**src/rtl/spi_master_buffer_if.sv**
```systemverilog
// spi_master_buffer_if
// Parent-side handshake bundle for spi_master_buffer.
//   start  : single-cycle frame request (parent -> block)
//   length : byte count 1..4, 0 ignored, 5..7 clamp to 4 (parent -> block)
//   tx     : bytes to send, tx[0] first (parent -> block)
//   rx     : received bytes, rx[i] written when byte i completes (block -> parent)
//   busy   : frame in progress (block -> parent)
//   done   : one-cycle end-of-frame pulse (block -> parent)
// Modports: master = parent FSM side, slave = spi_master_buffer side.
interface spi_master_buffer_if;
   logic            start;
   logic [2:0]      length;
   logic [3:0][7:0] tx;
   logic [3:0][7:0] rx;
   logic            busy;
   logic            done;

   modport master (output start, output length, output tx,
                   input  rx,    input  busy,   input  done);
   modport slave  (input  start, input  length, input  tx,
                   output rx,    output busy,   output done);
endinterface

```
**src/rtl/spi_master_buffer.sv**
```systemverilog
// spi_master_buffer
// SPI initiator, mode 0, MSB first. Sends a 1..4 byte frame and captures
// the same number of response bytes. SCLK half-period = CLK_DIV clk cycles.
// Ports:
//   clk      : system clock, rising edge
//   reset    : asynchronous active-high reset; aborts any frame
//   bus      : parent handshake (start/length/tx in, rx/busy/done out)
//   spi_sclk : SPI clock, idles low
//   spi_cs_n : chip select, active low, idles high
//   spi_tx   : MOSI
//   spi_rx   : MISO, used unsynchronised
module spi_master_buffer #(
   parameter int unsigned CLK_DIV = 2
) (
   input  logic                  clk,
   input  logic                  reset,
   spi_master_buffer_if.slave    bus,
   output logic                  spi_sclk,
   output logic                  spi_cs_n,
   output logic                  spi_tx,
   input  logic                  spi_rx
);

   localparam logic [2:0] ST_IDLE  = 3'd0;
   localparam logic [2:0] ST_LEAD  = 3'd1;
   localparam logic [2:0] ST_HIGH  = 3'd2;
   localparam logic [2:0] ST_LOW   = 3'd3;
   localparam logic [2:0] ST_TRAIL = 3'd4;

   localparam int unsigned CW = (CLK_DIV > 1) ? $clog2(CLK_DIV) : 1;
   localparam logic [CW-1:0] CNT_LAST = CW'(CLK_DIV - 1);
   localparam logic [CW-1:0] CNT_ZERO = CW'(0);
   localparam logic [CW-1:0] CNT_ONE  = CW'(1);

   logic [2:0]      state_r;
   logic [CW-1:0]   cnt_r;
   logic            sclk_r;
   logic            cs_n_r;
   logic            mosi_r;
   logic            busy_r;
   logic            done_r;
   logic [3:0][7:0] rx_r;
   logic [3:0][7:0] tx_l_r;
   logic [7:0]      tx_sh_r;
   logic [7:0]      rx_sh_r;
   logic [2:0]      byte_r;
   logic [2:0]      bit_r;
   logic [2:0]      len_r;

   logic            wrap_s;
   logic            start_ok_s;
   logic [2:0]      len_eff_s;
   logic [2:0]      nxt_byte_s;

   assign wrap_s     = (cnt_r == CNT_LAST);
   assign start_ok_s = bus.start && (bus.length != 3'd0) && (state_r == ST_IDLE);
   assign nxt_byte_s = byte_r + 3'd1;

   // Clamp oversize byte counts to the four-byte buffer.
   always_comb begin
      len_eff_s = bus.length;
      if (bus.length > 3'd4) begin
         len_eff_s = 3'd4;
      end else begin
         len_eff_s = bus.length;
      end
   end

   // Half-period counter: every non-idle state lasts exactly CLK_DIV cycles.
   always_ff @(posedge clk or posedge reset) begin
      if (reset) begin
         cnt_r <= CNT_ZERO;
      end else if ((state_r == ST_IDLE) || wrap_s) begin
         cnt_r <= CNT_ZERO;
      end else begin
         cnt_r <= cnt_r + CNT_ONE;
      end
   end

   // Frame sequencer; all SPI pins and handshake outputs are registered here.
   always_ff @(posedge clk or posedge reset) begin
      if (reset) begin
         state_r <= ST_IDLE;
         cs_n_r  <= 1'b1;
         sclk_r  <= 1'b0;
         mosi_r  <= 1'b0;
         busy_r  <= 1'b0;
         done_r  <= 1'b0;
         rx_r    <= 32'h0;
         tx_l_r  <= 32'h0;
         tx_sh_r <= 8'h00;
         rx_sh_r <= 8'h00;
         byte_r  <= 3'd0;
         bit_r   <= 3'd0;
         len_r   <= 3'd0;
      end else begin
         done_r <= 1'b0;
         case (state_r)
            ST_IDLE: begin
               if (start_ok_s) begin
                  state_r <= ST_LEAD;
                  cs_n_r  <= 1'b0;
                  busy_r  <= 1'b1;
                  tx_l_r  <= bus.tx;
                  tx_sh_r <= bus.tx[0];
                  mosi_r  <= bus.tx[0][7];
                  len_r   <= len_eff_s;
                  byte_r  <= 3'd0;
                  bit_r   <= 3'd0;
               end
            end
            ST_LEAD, ST_LOW: begin
               // Rising SCLK: capture MISO on the same edge.
               if (wrap_s) begin
                  state_r <= ST_HIGH;
                  sclk_r  <= 1'b1;
                  rx_sh_r <= {rx_sh_r[6:0], spi_rx};
               end
            end
            ST_HIGH: begin
               // Falling SCLK: advance MOSI, or close out a completed byte.
               if (wrap_s) begin
                  state_r <= ST_LOW;
                  sclk_r  <= 1'b0;
                  if (bit_r == 3'd7) begin
                     bit_r              <= 3'd0;
                     rx_r[byte_r[1:0]]  <= rx_sh_r;
                     byte_r             <= nxt_byte_s;
                     if (nxt_byte_s == len_r) begin
                        // Last byte: this low phase doubles as the CS trail time.
                        state_r <= ST_TRAIL;
                        mosi_r  <= 1'b0;
                     end else begin
                        tx_sh_r <= tx_l_r[nxt_byte_s[1:0]];
                        mosi_r  <= tx_l_r[nxt_byte_s[1:0]][7];
                     end
                  end else begin
                     bit_r   <= bit_r + 3'd1;
                     tx_sh_r <= {tx_sh_r[6:0], 1'b0};
                     mosi_r  <= tx_sh_r[6];
                  end
               end
            end
            ST_TRAIL: begin
               if (wrap_s) begin
                  state_r <= ST_IDLE;
                  cs_n_r  <= 1'b1;
                  busy_r  <= 1'b0;
                  done_r  <= 1'b1;
               end
            end
            default: begin
               state_r <= ST_IDLE;
               cs_n_r  <= 1'b1;
               sclk_r  <= 1'b0;
               mosi_r  <= 1'b0;
               busy_r  <= 1'b0;
            end
         endcase
      end
   end

   assign bus.rx   = rx_r;
   assign bus.busy = busy_r;
   assign bus.done = done_r;
   assign spi_sclk = sclk_r;
   assign spi_cs_n = cs_n_r;
   assign spi_tx   = mosi_r;

endmodule

```
**src/flat_wrapper.sv**
```systemverilog
// flat-port wrapper written by rule: the top's interface ports become plain ports
module spi_master_buffer_flat 
#(
   parameter int unsigned CLK_DIV = 2
)
  (clk, reset, spi_sclk, spi_cs_n, spi_tx, spi_rx, bus_start, bus_length, bus_tx, bus_rx, bus_busy, bus_done);
  spi_master_buffer_if bus_i ();
  input  logic clk;
  input  logic reset;
  output logic spi_sclk;
  output logic spi_cs_n;
  output logic spi_tx;
  input  logic spi_rx;
  input wire logic [$bits(bus_i.start)-1:0] bus_start;
  input wire logic [$bits(bus_i.length)-1:0] bus_length;
  input wire logic [$bits(bus_i.tx)-1:0] bus_tx;
  output wire logic [$bits(bus_i.rx)-1:0] bus_rx;
  output wire logic [$bits(bus_i.busy)-1:0] bus_busy;
  output wire logic [$bits(bus_i.done)-1:0] bus_done;
  assign bus_i.start = bus_start;
  assign bus_i.length = bus_length;
  assign bus_i.tx = bus_tx;
  assign bus_rx = bus_i.rx;
  assign bus_busy = bus_i.busy;
  assign bus_done = bus_i.done;
  spi_master_buffer #(.CLK_DIV(CLK_DIV)) u_core (.clk(clk), .reset(reset), .bus(bus_i), .spi_sclk(spi_sclk), .spi_cs_n(spi_cs_n), .spi_tx(spi_tx), .spi_rx(spi_rx));
endmodule
```
**config.mk**
```make
export PLATFORM = ihp-sg13g2
export DESIGN_NAME = spi_master_buffer_flat
export DESIGN_NICKNAME = d
export VERILOG_FILES = /design/src/rtl/spi_master_buffer_if.sv /design/src/rtl/spi_master_buffer.sv /design/src/flat_wrapper.sv
export SDC_FILE = /design/constraint.sdc
export NUM_CORES = 1
export LEC_CHECK = 0
export ABC_AREA = 1
export BUFFER_PORTS_ARGS = -buffer_cell sg13g2_buf_1
export CELL_PAD_IN_SITES_DETAIL_PLACEMENT = 1
export CELL_PAD_IN_SITES_GLOBAL_PLACEMENT = 2
export CORE_ASPECT_RATIO = 0.9
export CORE_UTILIZATION = 40
export DETAILED_ROUTE_END_ITERATION = 10
export GPL_TIMING_DRIVEN = 0
export PLACE_DENSITY_LB_ADDON = 0.12
export RECOVER_POWER = 25
export SLEW_MARGIN = 20
export SYNTH_ARGS = -nofsm -noshare
export SYNTH_HDL_FRONTEND = slang
export SYNTH_SLANG_ARGS = --single-unit
export TNS_END_PERCENT = 50
```
**constraint.sdc**
```tcl
create_clock -name clk -period 5 [get_ports clk]
set_input_delay 0.5 -clock clk [delete_from_list [all_inputs] [get_ports clk]]
set_output_delay 0.5 -clock clk [all_outputs]
set_load 0.01 [all_outputs]
```
After elaboration in Yosys (flattened, before gate mapping)

Cells that the tools add are included.

Register bits after elaboration: 97
Latch bits: 0
Bits in writable memories: 0
Bits in read-only memories: 0
Bits of input ports: 39
Output and inout port bits: 37
Logic and storage cells: 103
Memories: 0

Add/subtract/negate cells: 3
$mul: 0
Divide/modulo/power cells: 0
Magnitude comparators: 4
Eq/ne operators: 12
Shift operators: 0
Muxes and demuxes: 40
Bitwise gates (word level): 3
Reductions and logical operators: 21

Operator list:

| operator              | number |
|---|---|
| $mux W3               | 12 |
| $bwmux W32            | 1 |
| $mux W7               | 4 |
| $bmux W8 S2           | 1 |
| $demux W8 S2          | 1 |
| $mux W8               | 2 |
| $reduce_and A3 Y1     | 5 |
| $pmux W7 S2           | 1 |
| $pmux W1 S3           | 4 |
| $pmux W3 S2           | 2 |
| $pmux W3 S4           | 1 |
| $reduce_and A4 Y1     | 3 |
| $mux W1               | 11 |
| $ne A2 B1 Y1 const B  | 5 |
| $add A3 B1 Y3 const B | 2 |
| $eq A3 B2 Y1 const B  | 2 |
| $eq A3 B3 Y1 const B  | 2 |
| $lt A2 B3 Y1 const B  | 2 |
| $reduce_or A3 Y1      | 2 |
| $reduce_and A2 Y1     | 2 |
| $reduce_or A2 Y1      | 2 |
| $eq A3 B1 Y1 const B  | 1 |
| $eq A3 B3 Y1          | 1 |
| $gt A3 B3 Y1 const B  | 1 |
| 9 further kinds       | 13 |

Depth between registers and ports, before layout

Gate-level depths: netlist (run 1).

Depth after elaboration: 7
Gate-level depth with buffers: 11
Depth with buffers taken out: 9

Worst setup path before layout (run 1)

No wires, ideal clock.

Path kind: input-to-reg
Start point: input bus_length[1]
End point: register u_core.tx_l_r[0] (netlist bit)
Library setup time: 0.127 ns
Arrival: 1.167 ns
Data required time: 4.873 ns
Path slack: 3.706 ns
Stages on the path: 8
Buffers on the path: 2
Cells stage by stage: nor2_1 > nand2_1 > nand2_1 > inv_1 > nand2_1 > buf_1 > buf_1 > a21oi_1

Word-level cells in the longest chain between the ends: 4

Ends and longest elaborated chain:

| item                             | line                     | source |
|---|---|---|
| from (decl)                      | flat_wrapper.sv:15       | `input wire logic [$bits(bus_i.length)-1:0] bus_length;` |
| $reduce_bool A3 Y1               | spi_master_buffer.sv:56  | `assign start_ok_s = bus.start && (bus.length != 3'd0) && (state_r == ST_IDLE);` |
| $logic_and A1 B1 Y1 (2 in a row) | spi_master_buffer.sv:56  |  |
| $reduce_and A2 Y1 (no line)      | n/a                      |  |
| to (signal assigned)             | spi_master_buffer.sv:104 | `tx_l_r <= bus.tx;` |
| to (decl)                        | spi_master_buffer.sv:43  | `logic [3:0][7:0] tx_l_r;` |

No other way between the ends.
A chain may end at the register's enable or synchronous reset.

Worst setup path after layout (run 1)

Start point: register u_core.state_r[2]
End point: register u_core.tx_l_r[4] (netlist bit)

Word-level cells in the longest chain between the ends: 3

Ends and longest elaborated chain:

| item                            | line                                             | source |
|---|---|---|
| from (decl)                     | spi_master_buffer.sv:35                          | `logic [2:0] state_r;` |
| from (signal assigned)          | spi_master_buffer.sv:83                          | `state_r <= ST_IDLE;` |
| from (signal assigned)          | spi_master_buffer.sv:101                         | `state_r <= ST_LEAD;` |
| from (signal assigned)          | spi_master_buffer.sv:115                         | `state_r <= ST_HIGH;` |
| $logic_not A3 Y1 (*)            | spi_master_buffer.sv:56, spi_master_buffer.sv:98 |  |
| $logic_and A1 B1 Y1             | spi_master_buffer.sv:56                          |  |
| $reduce_and A2 Y1 (no line) (*) | n/a                                              |  |

Every way passes the cells marked *; elsewhere a longest branch is shown, timed or not.

==> results.yml, run 1 <==
clock_tree:
  holdBufCountCts: 0
  ctsResizeCount: 0
  cts-buffers-inserted: 17
  clockBufferDepth: 2
  clockRootBuffer: "buf_8"
  htree_levels: 4
  cts.clk_slew.worst_paths_ps: 30
  cts_setup_buffers: 0
  tritoncts: "built"
  clock_latency_ps: 300
  clkSinkCount: 97
worst_hold_path:
  hp-class: "reg -> reg"
cells_and_area:
  synthToLayoutAreaGrowth_pct: 20.9
  regArea_sq_um: 4750
  utilization_pct: 49.9
  multi_input_area_sq_um: 2670
  fillCellCount: 1283
  fin_nets: 609
  final_cell_mix: "115 x buf_1, 106 x nand2_1, 97 x dfrbpq_1"
  final_layout_size_suffix_gt1_share_pct: 6.00
  fin_area_sq_um: 9390
  antennaDiodeCount: 0
  final_common_cell: "buf_1"
logic_synthesis:
  synth_area_sq_um: 7770
  ys_seq_elements: 97
  synth_xor_area_share_pct: 0.374
  synthSimpleGateAreaFrac_pct: 17.8
  ys_seq_area_share_pct: 61.2
  synth_compound_area_share_pct: 10.8
  ys_types: 22
  synthMuxAreaShare_pct: 5.37
  synthCells: 441
  synth.top_cell.area_share_pct: 61.2
  ys.flop_type: "dfrbpq_1"
  syn_area_per_cell_sq_um: 17.6
  synth_nets: 480
  synth_comb_area_leader: "simple AND/OR/NAND/NOR gates"
  yosysTopAreaCell: "dfrbpq_1"
  synth_warnings: 1
  synth_area_leaders: "dfrbpq_1 61%, nand2_1 9.9%, o21ai_1 6.2%"
outcome:
  status: "finished with violations"
  violations: "fanout limit"
power_and_ir_drop:
  peakVddDrop_v: 0.00165
  p_per_area_nw_per_um2: 193
  p_total_w: 0.00181
  p_leak_nw: 588
sta:
  finalSetupViolCount: 0
  period_minus_slack_ps: 1740
  rsz0062_at_grt: "no"
  final_hold_viol_count: 0
  worstMarginPinSlew_ps: 350
  slew_headroom_pct: 86.0
  fmax_mhz: 576
  fanout_violations: 1
  clock-skew-final_ps: 6.40
  maxSlewViolCount: 0
  post-route-period-util_pct: 34.7
  fin_setup_tns_ps: 0
placed_design:
  place.gp.congestion: 0.468
  dp_hpwl_um: 13100
  portBuffers: 75
  placed_area_sq_um: 8560
critical_path:
  cp_common_cell: "buf_1"
  start_kind: "flop"
  crit_arrival_ps: 1900
  end_kind: "flop"
  crit_family: "buffers and inverters"
  path_cells: "nor2_1, inv_1, nor2_1, nand2_1, buf_1, buf_1, buf_1, buf_1, o21ai_1"
  cp_num_buf_inv: 5
  crit_fanout: 8
  crit_required_ps: 5160
  cp_slowest_cell: "dfrbpq_1"
  setup.worst_path.class: "reg -> reg"
  slowest_delay_ps: 210
routing:
  drt-initial-drc-count: 131
  drc: 0
  wl_metal2_um: 8640
  ant_nets: 0
  wl_metal3_um: 7990
  vias_per_cell: 5.81
  wl_metal4_um: 93
  num_vias: 3385
  totalWireLength_um: 16700
  drt_first_pass_iters: 4
  wl_per_cell_um: 28.7
floorplanning:
  row_count: 34
  dieArea_sq_um: 30400
  die_w_um: 182
  die_y_um: 167
  start_util_pct: 41.3
  nWellTaps: 0
  ios: 76
  core_sq_um: 18800
global_route:
  grt_usage_pct: 7.79
  grt_antenna_before_repair: 0
  grt_max_degree: 17
  grt-ovfl-total: 0
  grt_pass1_wl_um: 26500
  grt_pass1_vias: 3887
job:
  cap_violations: 0
## per-layer routing
metal   vias to the layer above  global-route usage (%)  part of all wire [%]
Metal1                     1806                       -                     -
Metal2                     1557                    18.8                    52
Metal3                       22                    13.0                    48
Metal4                        0                       0                  0.56
Metal5                        -                       0                     0
## synth_stat cells (2+ instances only)
| cell | number |
|---|---|
| buf_1 | 5 |
| mux2_1 | 23 |
| nand2_2 | 7 |
| o21ai_1 | 53 |
| inv_1 | 38 |
| nor2_2 | 4 |
| nor2_1 | 28 |
| a22oi_1 | 7 |
| dfrbpq_1 | 97 |
| nand2b_1 | 4 |
| nand2_1 | 106 |
| nor2b_1 | 8 |
| buf_2 | 2 |
| nand3_1 | 17 |
| a21oi_1 | 30 |
| buf_4 | 5 |
| nor3_1 | 2 |
## power by group
group	total [W]	internal [W]	switching, W
logic	0.0000353	0.0000108	0.0000244
registers	0.00104	0.00104	0.00000192
clock network	0.000735	0.000488	0.000247
## area by class of cell
cell class,count,area share [%]
Timing Repair Buffer,110,8.50
Clock buffer,17,7.98
Clock inverter,15,0.869
Inverter,39,2.28
Sequential cell,97,50.6
Multi-Input combinational cell,293,28.4
Buffer,12,1.35
## worst register-to-register path: stages, from the launching register on
cell and delay [ps]:
dfrbpq_1 210, nor2_1 150, inv_1 100, nor2_1 170, nand2_1 160, buf_1 140
buf_1 200, buf_1 150, buf_1 190, o21ai_1 130
## path summary, 6_finish.rpt
kind / from / cells past startpoint / slack, ps / to
hold reg to reg: u_core.bus.rx[17] / 2 / 290 / u_core.bus.rx[17]
min in group asynchronous: reset / 4 / 760 / u_core.tx_l_r[22]
max in group asynchronous: reset / 6 / 3670 / u_core.tx_l_r[12]
setup / recovery: u_core.state_r[2] / 9 / 3260 / u_core.tx_l_r[4]
hold / removal: u_core.bus.rx[17] / 2 / 290 / u_core.bus.rx[17]
setup reg to reg: u_core.state_r[2] / 9 / 3260 / u_core.tx_l_r[4]
## flip-flops by register name, summed over array words and instances (netlist names)
register	count
u_core.spi_tx	1
u_core.spi_sclk	1
u_core.state_r	3
u_core.tx_sh_r	7
u_core.bus.rx	32
u_core.spi_cs_n	1
u_core.bus.done	1
u_core.rx_sh_r	8
u_core.bit_r	3
u_core.len_r	3
u_core.cnt_r	1
u_core.bus.busy	1
u_core.byte_r	3
u_core.tx_l_r	32
## cells by family after synthesis
| kind of cell | after synthesis |
|---|---|
| muxes | 23 |
| buffers and inverters | 51 |
| DFF | 97 |
| xor gates and xnor gates | 2 |
| AOI/OAI and AO/OA | 91 |
| and+or+nand+nor | 177 |
## metrics by stage
stage / worst slack [ps] / std cells / hold WS (ps)
global route: 3060 / 583 / 302
floorplan: 2620 / 441 / 266
finish: 3260 / 583 / 286
CTS: 3290 / 583 / 290
global placement: 1850 / 516 / 277
detailed placement: 3090 / 551 / 281
Note: power is estimated with default switching activity, not from simulation.
==> inputs of run 2 (changes only) <==
- ABC_AREA: 1 -> 0
- CORE_UTILIZATION: 40 -> 41
- clock period: 5 -> 1.6 ns (I/O delays scaled with it)
==> run 2 against run 1 <==
  * The flow still finishes with violations (fanout limit)
  * Worst setup slack got worse by 3100 ps
  * Die area down 1.9%
  * Total power rose to 5.1 times the previous value
  * Fmax increased by 21%
  * Largest power group unchanged
  * First-iteration DRC count down 20%
  * Highest routed layer unchanged
  * Combinational power grew to 59 times the previous value
  * Critical path depth down 1
  * Worst hold slack worse by 230 ps
  * Sequential share of layout area is 0.47 points lower
==> results.yml, run 2 <==
cells_and_area:
  fin_cells: 464
  antennaDiodeCount: 0
  final_common_cell: "buf_1"
  final_cell_mix: "107 x buf_1, 96 x dfrbpq_1, 82 x mux2_1"
  final_layout_size_suffix_gt1_share_pct: 9.91
  fin_nets: 490
  synthToLayoutAreaGrowth_pct: 22.0
sta:
  fanout_violations: 1
  post-route-period-util_pct: 89.8
  finalSetupViolCount: 0
  clock-skew-final_ps: 5.19
  worstMarginPinSlew_ps: 412
  final_hold_viol_count: 0
  rsz0062_at_grt: "no"
  holdWs_ps: 52.1
  slew_headroom_pct: 83.6
  maxSlewViolCount: 0
  period_minus_slack_ps: 1440
  fmax_mhz: 696
global_route:
  grt_antenna_before_repair: 0
  grt_pass1_wl_um: 23200
  grt_pass1_vias: 3269
  grt_max_degree: 17
  grt-ovfl-total: 0
  grt_usage_pct: 6.89
logic_synthesis:
  synth_nets: 361
  synthTopCellsByCount: "97 x dfrbpq_1, 82 x mux2_1, 19 x nand2_1"
  yosysTopAreaCell: "dfrbpq_1"
  synth_area_leaders: "dfrbpq_1 61%, mux2_1 19%, mux4_1 3.9%"
  synthCells: 322
  ys_seq_area_share_pct: 61.2
  ys_seq_elements: 97
  synth_area_sq_um: 7770
  synth_compound_area_share_pct: 5.51
  synth_most_common_cell: "dfrbpq_1"
  synth.top_cell.area_share_pct: 61.2
  ys.flop_type: "dfrbpq_1"
  syn_area_per_cell_sq_um: 24.1
  synthMuxAreaShare_pct: 23.1
  synth_warnings: 1
  synth_comb_area_leader: "multiplexers"
  synthSimpleGateAreaFrac_pct: 6.42
  synth_xor_area_share_pct: 0.374
  ys_types: 29
critical_path:
  cp_slowest_cell: "dfrbpq_2"
  path_cells: "buf_16, buf_8, nor4_2, buf_2, buf_2, buf_2, buf_2, mux2_1"
  start_kind: "flop"
  cp_num_buf_inv: 6
  crit_family: "buffers and inverters"
  cp_common_cell: "buf_2"
  setup.worst_path.class: "reg -> reg"
  end_kind: "flop"
  slowest_delay_ps: 190
  crit_fanout: 8
  crit_arrival_ps: 1610
  crit_required_ps: 1780
routing:
  drt-initial-drc-count: 105
  vias_per_cell: 6.15
  drc: 0
  num_vias: 2854
  totalWireLength_um: 14700
  wl_metal2_um: 7670
  wl_per_cell_um: 31.6
  drt_first_pass_iters: 4
  wl_metal3_um: 6920
  ant_nets: 0
  wl_metal4_um: 89
floorplanning:
  dieArea_sq_um: 29800
  die_w_um: 180
  die_y_um: 166
  start_util_pct: 41.9
  row_count: 34
  core_sq_um: 18600
  ios: 76
  nWellTaps: 0
clock_tree:
  cts.clk_slew.worst_paths_ps: 30
  clockRootBuffer: "buf_8"
  clock_latency_ps: 290
  cts-buffers-inserted: 17
  htree_levels: 4
  tritoncts: "built"
  clockBufferDepth: 2
  clkSinkCount: 97
placed_design:
  dp.cells: 428
  dp_hpwl_um: 11200
  portBuffers: 75
  place.gp.congestion: 0.499
power_and_ir_drop:
  p_per_area_nw_per_um2: 978
  p_leak_nw: 594
  peakVddDrop_v: 0.0116
outcome:
  status: "finished with violations"
  violations: "fanout limit"
job:
  cap_violations: 0
worst_hold_path:
  hp-class: "in -> reg"
run 2: cell types whose count changed in the layout (fill, tap and decap cells not counted), moves of 12 or more:
cell,previous run,this run
nand2_1,106,18
mux2_1,23,82
o21ai_1,53,16
nor2_1,29,6
inv_1,53,32
a21oi_1,30,14
buf_2,2,14
nand3_1,17,5
run 2: cell type report:
cell class              count  area [sq um]
plain buffers              17           180
clock buffers              17           749
fillers                  1152          9080
flip-flops and latches     97          4750
inverters                  17          92.5
clock inverters            15          81.6
repair buffers            110           860
multi-input cells         191          2770
run 2: where the power goes:
part	total, W	internal (W)	switching [W]
clock network	0.00228	0.00152	0.000755
logic	0.00207	0.00119	0.000886
registers	0.00492	0.00454	0.000378
total	0.00927	0.00725	0.00202
run 2: path summary, 6_finish.rpt:
path	endpoint	startpoint	cells past startpoint	slack, ps
max	u_core.tx_l_r[11]	u_core.state_r[0]	8	160
min in group asynchronous	u_core.state_r[0]	reset	3	300
min	u_core.tx_l_r[31]	bus_tx[31]	2	50
max in group asynchronous	u_core.bus.rx[29]	reset	6	590
min reg2reg	u_core.bus.busy	u_core.bus.busy	2	300
max reg2reg	u_core.tx_l_r[11]	u_core.state_r[0]	8	160
run 2: metal layers:
layer	vias up	GRT usage (%)	part of all wire (%)
Metal1	1512	-	-
Metal5	-	0	0
Metal2	1326	16.5	52
Metal4	0	0	0.61
Metal3	16	11.6	47
run 2: through the flow:
| step | utilization, % | instance area [sq um] | TNS [ps] | power [W] | setup WS (ps) |
|---|---|---|---|---|---|
| after floorplan | - | 7770 | 0 | 0.00638 | 362 |
| after global placement | 44.8 | 8320 | -2010 | 0.00692 | -43.7 |
| after detailed placement | 46.0 | 8540 | -11110 | 0.00702 | -303 |
| after CTS | 50.9 | 9460 | 0 | 0.00937 | 15.7 |
| after global routing | 51.1 | 9480 | 0 | 0.00973 | 46.2 |
| final | 51.1 | 9480 | 0 | 0.00927 | 163 |
run 2: logic make-up (layout without fill, tap and decap cells):
family / Yosys count / after routing
muxes: 90 / 90
DFF: 97 / 97
and+or+nand+nor: 56 / 56
xor gates and xnor gates: 2 / 2
buffers and inverters: 34 / 176
AOI/OAI and AO/OA: 43 / 43
run 2: what timing repair did:
item | 4_1_cts | 5_1_grt
setup buffers | 2 | 2
gates resized for setup | 14 | 2
pin swaps | 3 | 1
endpoints found under the setup margin | 56 | 33
hold buffers | 0 | 0
cloned | 0 | 0
==> inputs of run 3 (changes only) <==
- GPL_TIMING_DRIVEN: 0 -> 1
- PLACE_DENSITY_LB_ADDON: 0.12 -> 0.1
- SKIP_CTS_REPAIR_TIMING: default -> 1
==> run 3 against run 2 <==
  * The flow still finishes with violations (fanout limit)
  * Count of clock-buffer cells in the layout unchanged
  * Total power is 1.3% lower
  * First-iteration DRC count grew 8.6%
  * Critical path depth decreased by 3
  * Die area did not move
  * Register-to-register slack improved by 120 ps
  * Utilization decreased by 0.97 points
  * Clock power about the same
  * Routed wire length decreased by 4.6%
  * Sequential power rose by 0.8%
  * Critical path type unchanged
  * Fmax grew 8.9%
  * Worst hold slack is essentially flat
==> results.yml, run 3 (synthesized netlist as in run 2, its figures left out) <==
floorplanning:
  ios: 76
  row_count: 34
  nWellTaps: 0
  dieArea_sq_um: 29800
  die_w_um: 180
  core_sq_um: 18600
  die_y_um: 166
  start_util_pct: 41.9
critical_path:
  crit_arrival_ps: 1500
  r2r-end: "u_core.tx_l_r[16]"
  crit_family: "buffers and inverters"
  r2r_start: "u_core.state_r[1]"
  end_kind: "flop"
  slowest_delay_ps: 240
  crit_required_ps: 1780
  reg2reg_depth: 5
  r2r_setup_slack_ps: 280
  path_cells: "nand2b_1, nor4_1, buf_2, buf_1, mux2_1"
  crit_fanout: 8
  start_kind: "flop"
  setup.worst_path.class: "reg -> reg"
  cp_slowest_cell: "dfrbpq_1"
  cp_num_buf_inv: 2
routing:
  wl_metal3_um: 6800
  drc: 0
  drt_first_pass_iters: 4
  vias_per_cell: 6.17
  num_vias: 2795
  wl_metal2_um: 7050
  totalWireLength_um: 14000
  ant_nets: 0
  wl_per_cell_um: 30.9
  drt-initial-drc-count: 114
  wl_metal4_um: 162
clock_tree:
  clockBufferDepth: 2
  tritoncts: "built"
  clkSinkCount: 97
  cts-buffers-inserted: 17
  clock_latency_ps: 300
  clockRootBuffer: "buf_8"
  cts.clk_slew.worst_paths_ps: 30
  htree_levels: 4
sta:
  fanout_violations: 1
  fin_setup_tns_ps: 0
  maxSlewViolCount: 0
  finalSetupViolCount: 0
  fmax_mhz: 758
  clock-skew-final_ps: 11.3
  period_minus_slack_ps: 1320
  final_hold_viol_count: 0
  post-route-period-util_pct: 82.5
  rsz0062_at_grt: "no"
  worstMarginPinSlew_ps: 289
  slew_headroom_pct: 88.5
cells_and_area:
  fin_cells: 453
  final_common_cell: "buf_1"
  final_layout_size_suffix_gt1_share_pct: 6.40
  fin_nets: 479
  final_cell_mix: "109 x buf_1, 97 x dfrbpq_1, 82 x mux2_1"
  antennaDiodeCount: 0
  synthToLayoutAreaGrowth_pct: 19.7
outcome:
  status: "finished with violations"
  violations: "fanout limit"
worst_hold_path:
  hp-class: "in -> reg"
  min_from: "spi_rx"
  min_to: "u_core.rx_sh_r[0]"
  holdPathStages: 2
placed_design:
  dp_hpwl_um: 10400
  portBuffers: 75
  dp.cells: 421
  place.gp.congestion: 0.506
global_route:
  grtUsagemetal2_pct: 15.1
  use_metal3_pct: 11.4
  grt_pass1_wl_um: 22300
  grt-ovfl-total: 0
  grt_max_degree: 17
  grt_pass1_vias: 3209
  grt_most_used_layer: "Metal2"
  metal4_usage_pct: 0
  grt_antenna_before_repair: 0
  grt_usage_pct: 6.53
power_and_ir_drop:
  p_total_w: 0.00915
  p_leak_nw: 602
  peakVddDrop_v: 0.00769
  p_per_area_nw_per_um2: 983
job:
  cap_violations: 0
## run 3: area by class of cell
| class | instances | area, sq um |
|---|---|---|
| clock inverter | 15 | 81.6 |
| clock buffer | 17 | 749 |
| multi-input combinational | 191 | 2750 |
| inverter | 17 | 92.5 |
| fill | 1157 | 9260 |
| timing repair buffer | 116 | 880 |
| sequential | 97 | 4750 |
## run 3: worst max path at each step
stage	start	cells after the start	slack (ps)	to
3_3_place_gp	bus_length[2]	6	290	u_core.tx_l_r[29]
4_1_cts	u_core.state_r[1]	5	250	u_core.tx_l_r[24]
2_1_floorplan	u_core.state_r[0]	5	360	u_core.bus.rx[0]
6_report	u_core.state_r[1]	5	280	u_core.tx_l_r[16]
5_1_grt	u_core.byte_r[1]	6	130	u_core.tx_sh_r[0]
3_5_place_dp	bus_length[2]	6	240	u_core.tx_l_r[21]
## run 3: routing by layer
layer | part of all wire, % | vias up
Metal1 | - | 1485
Metal2 | 50 | 1297
Metal3 | 49 | 13
Metal4 | 1.2 | 0
Metal5 | 0 | -
## run 3: power breakdown
group / internal [W] / switching, W / total, W
clock network: 0.00152 / 0.000766 / 0.00229
logic: 0.00109 / 0.000810 / 0.00190
registers: 0.00454 / 0.000419 / 0.00496
total: 0.00715 / 0.00199 / 0.00915
## run 3: through the flow
| stage | instance area, sq um | utilization (%) | hold WS [ps] | setup slack (ps) |
|---|---|---|---|---|
| 5_1_grt | 9300 | 50.1 | 21.5 | 126 |
| 3_3_place_gp | 8480 | 45.7 | 286 | 291 |
| 3_5_place_dp | 8480 | 45.7 | 288 | 236 |
| 4_1_cts | 9310 | 50.1 | 33.4 | 246 |
| 6_report | 9300 | 50.1 | 52.4 | 280 |
| 2_1_floorplan | 7770 | - | 272 | 362 |
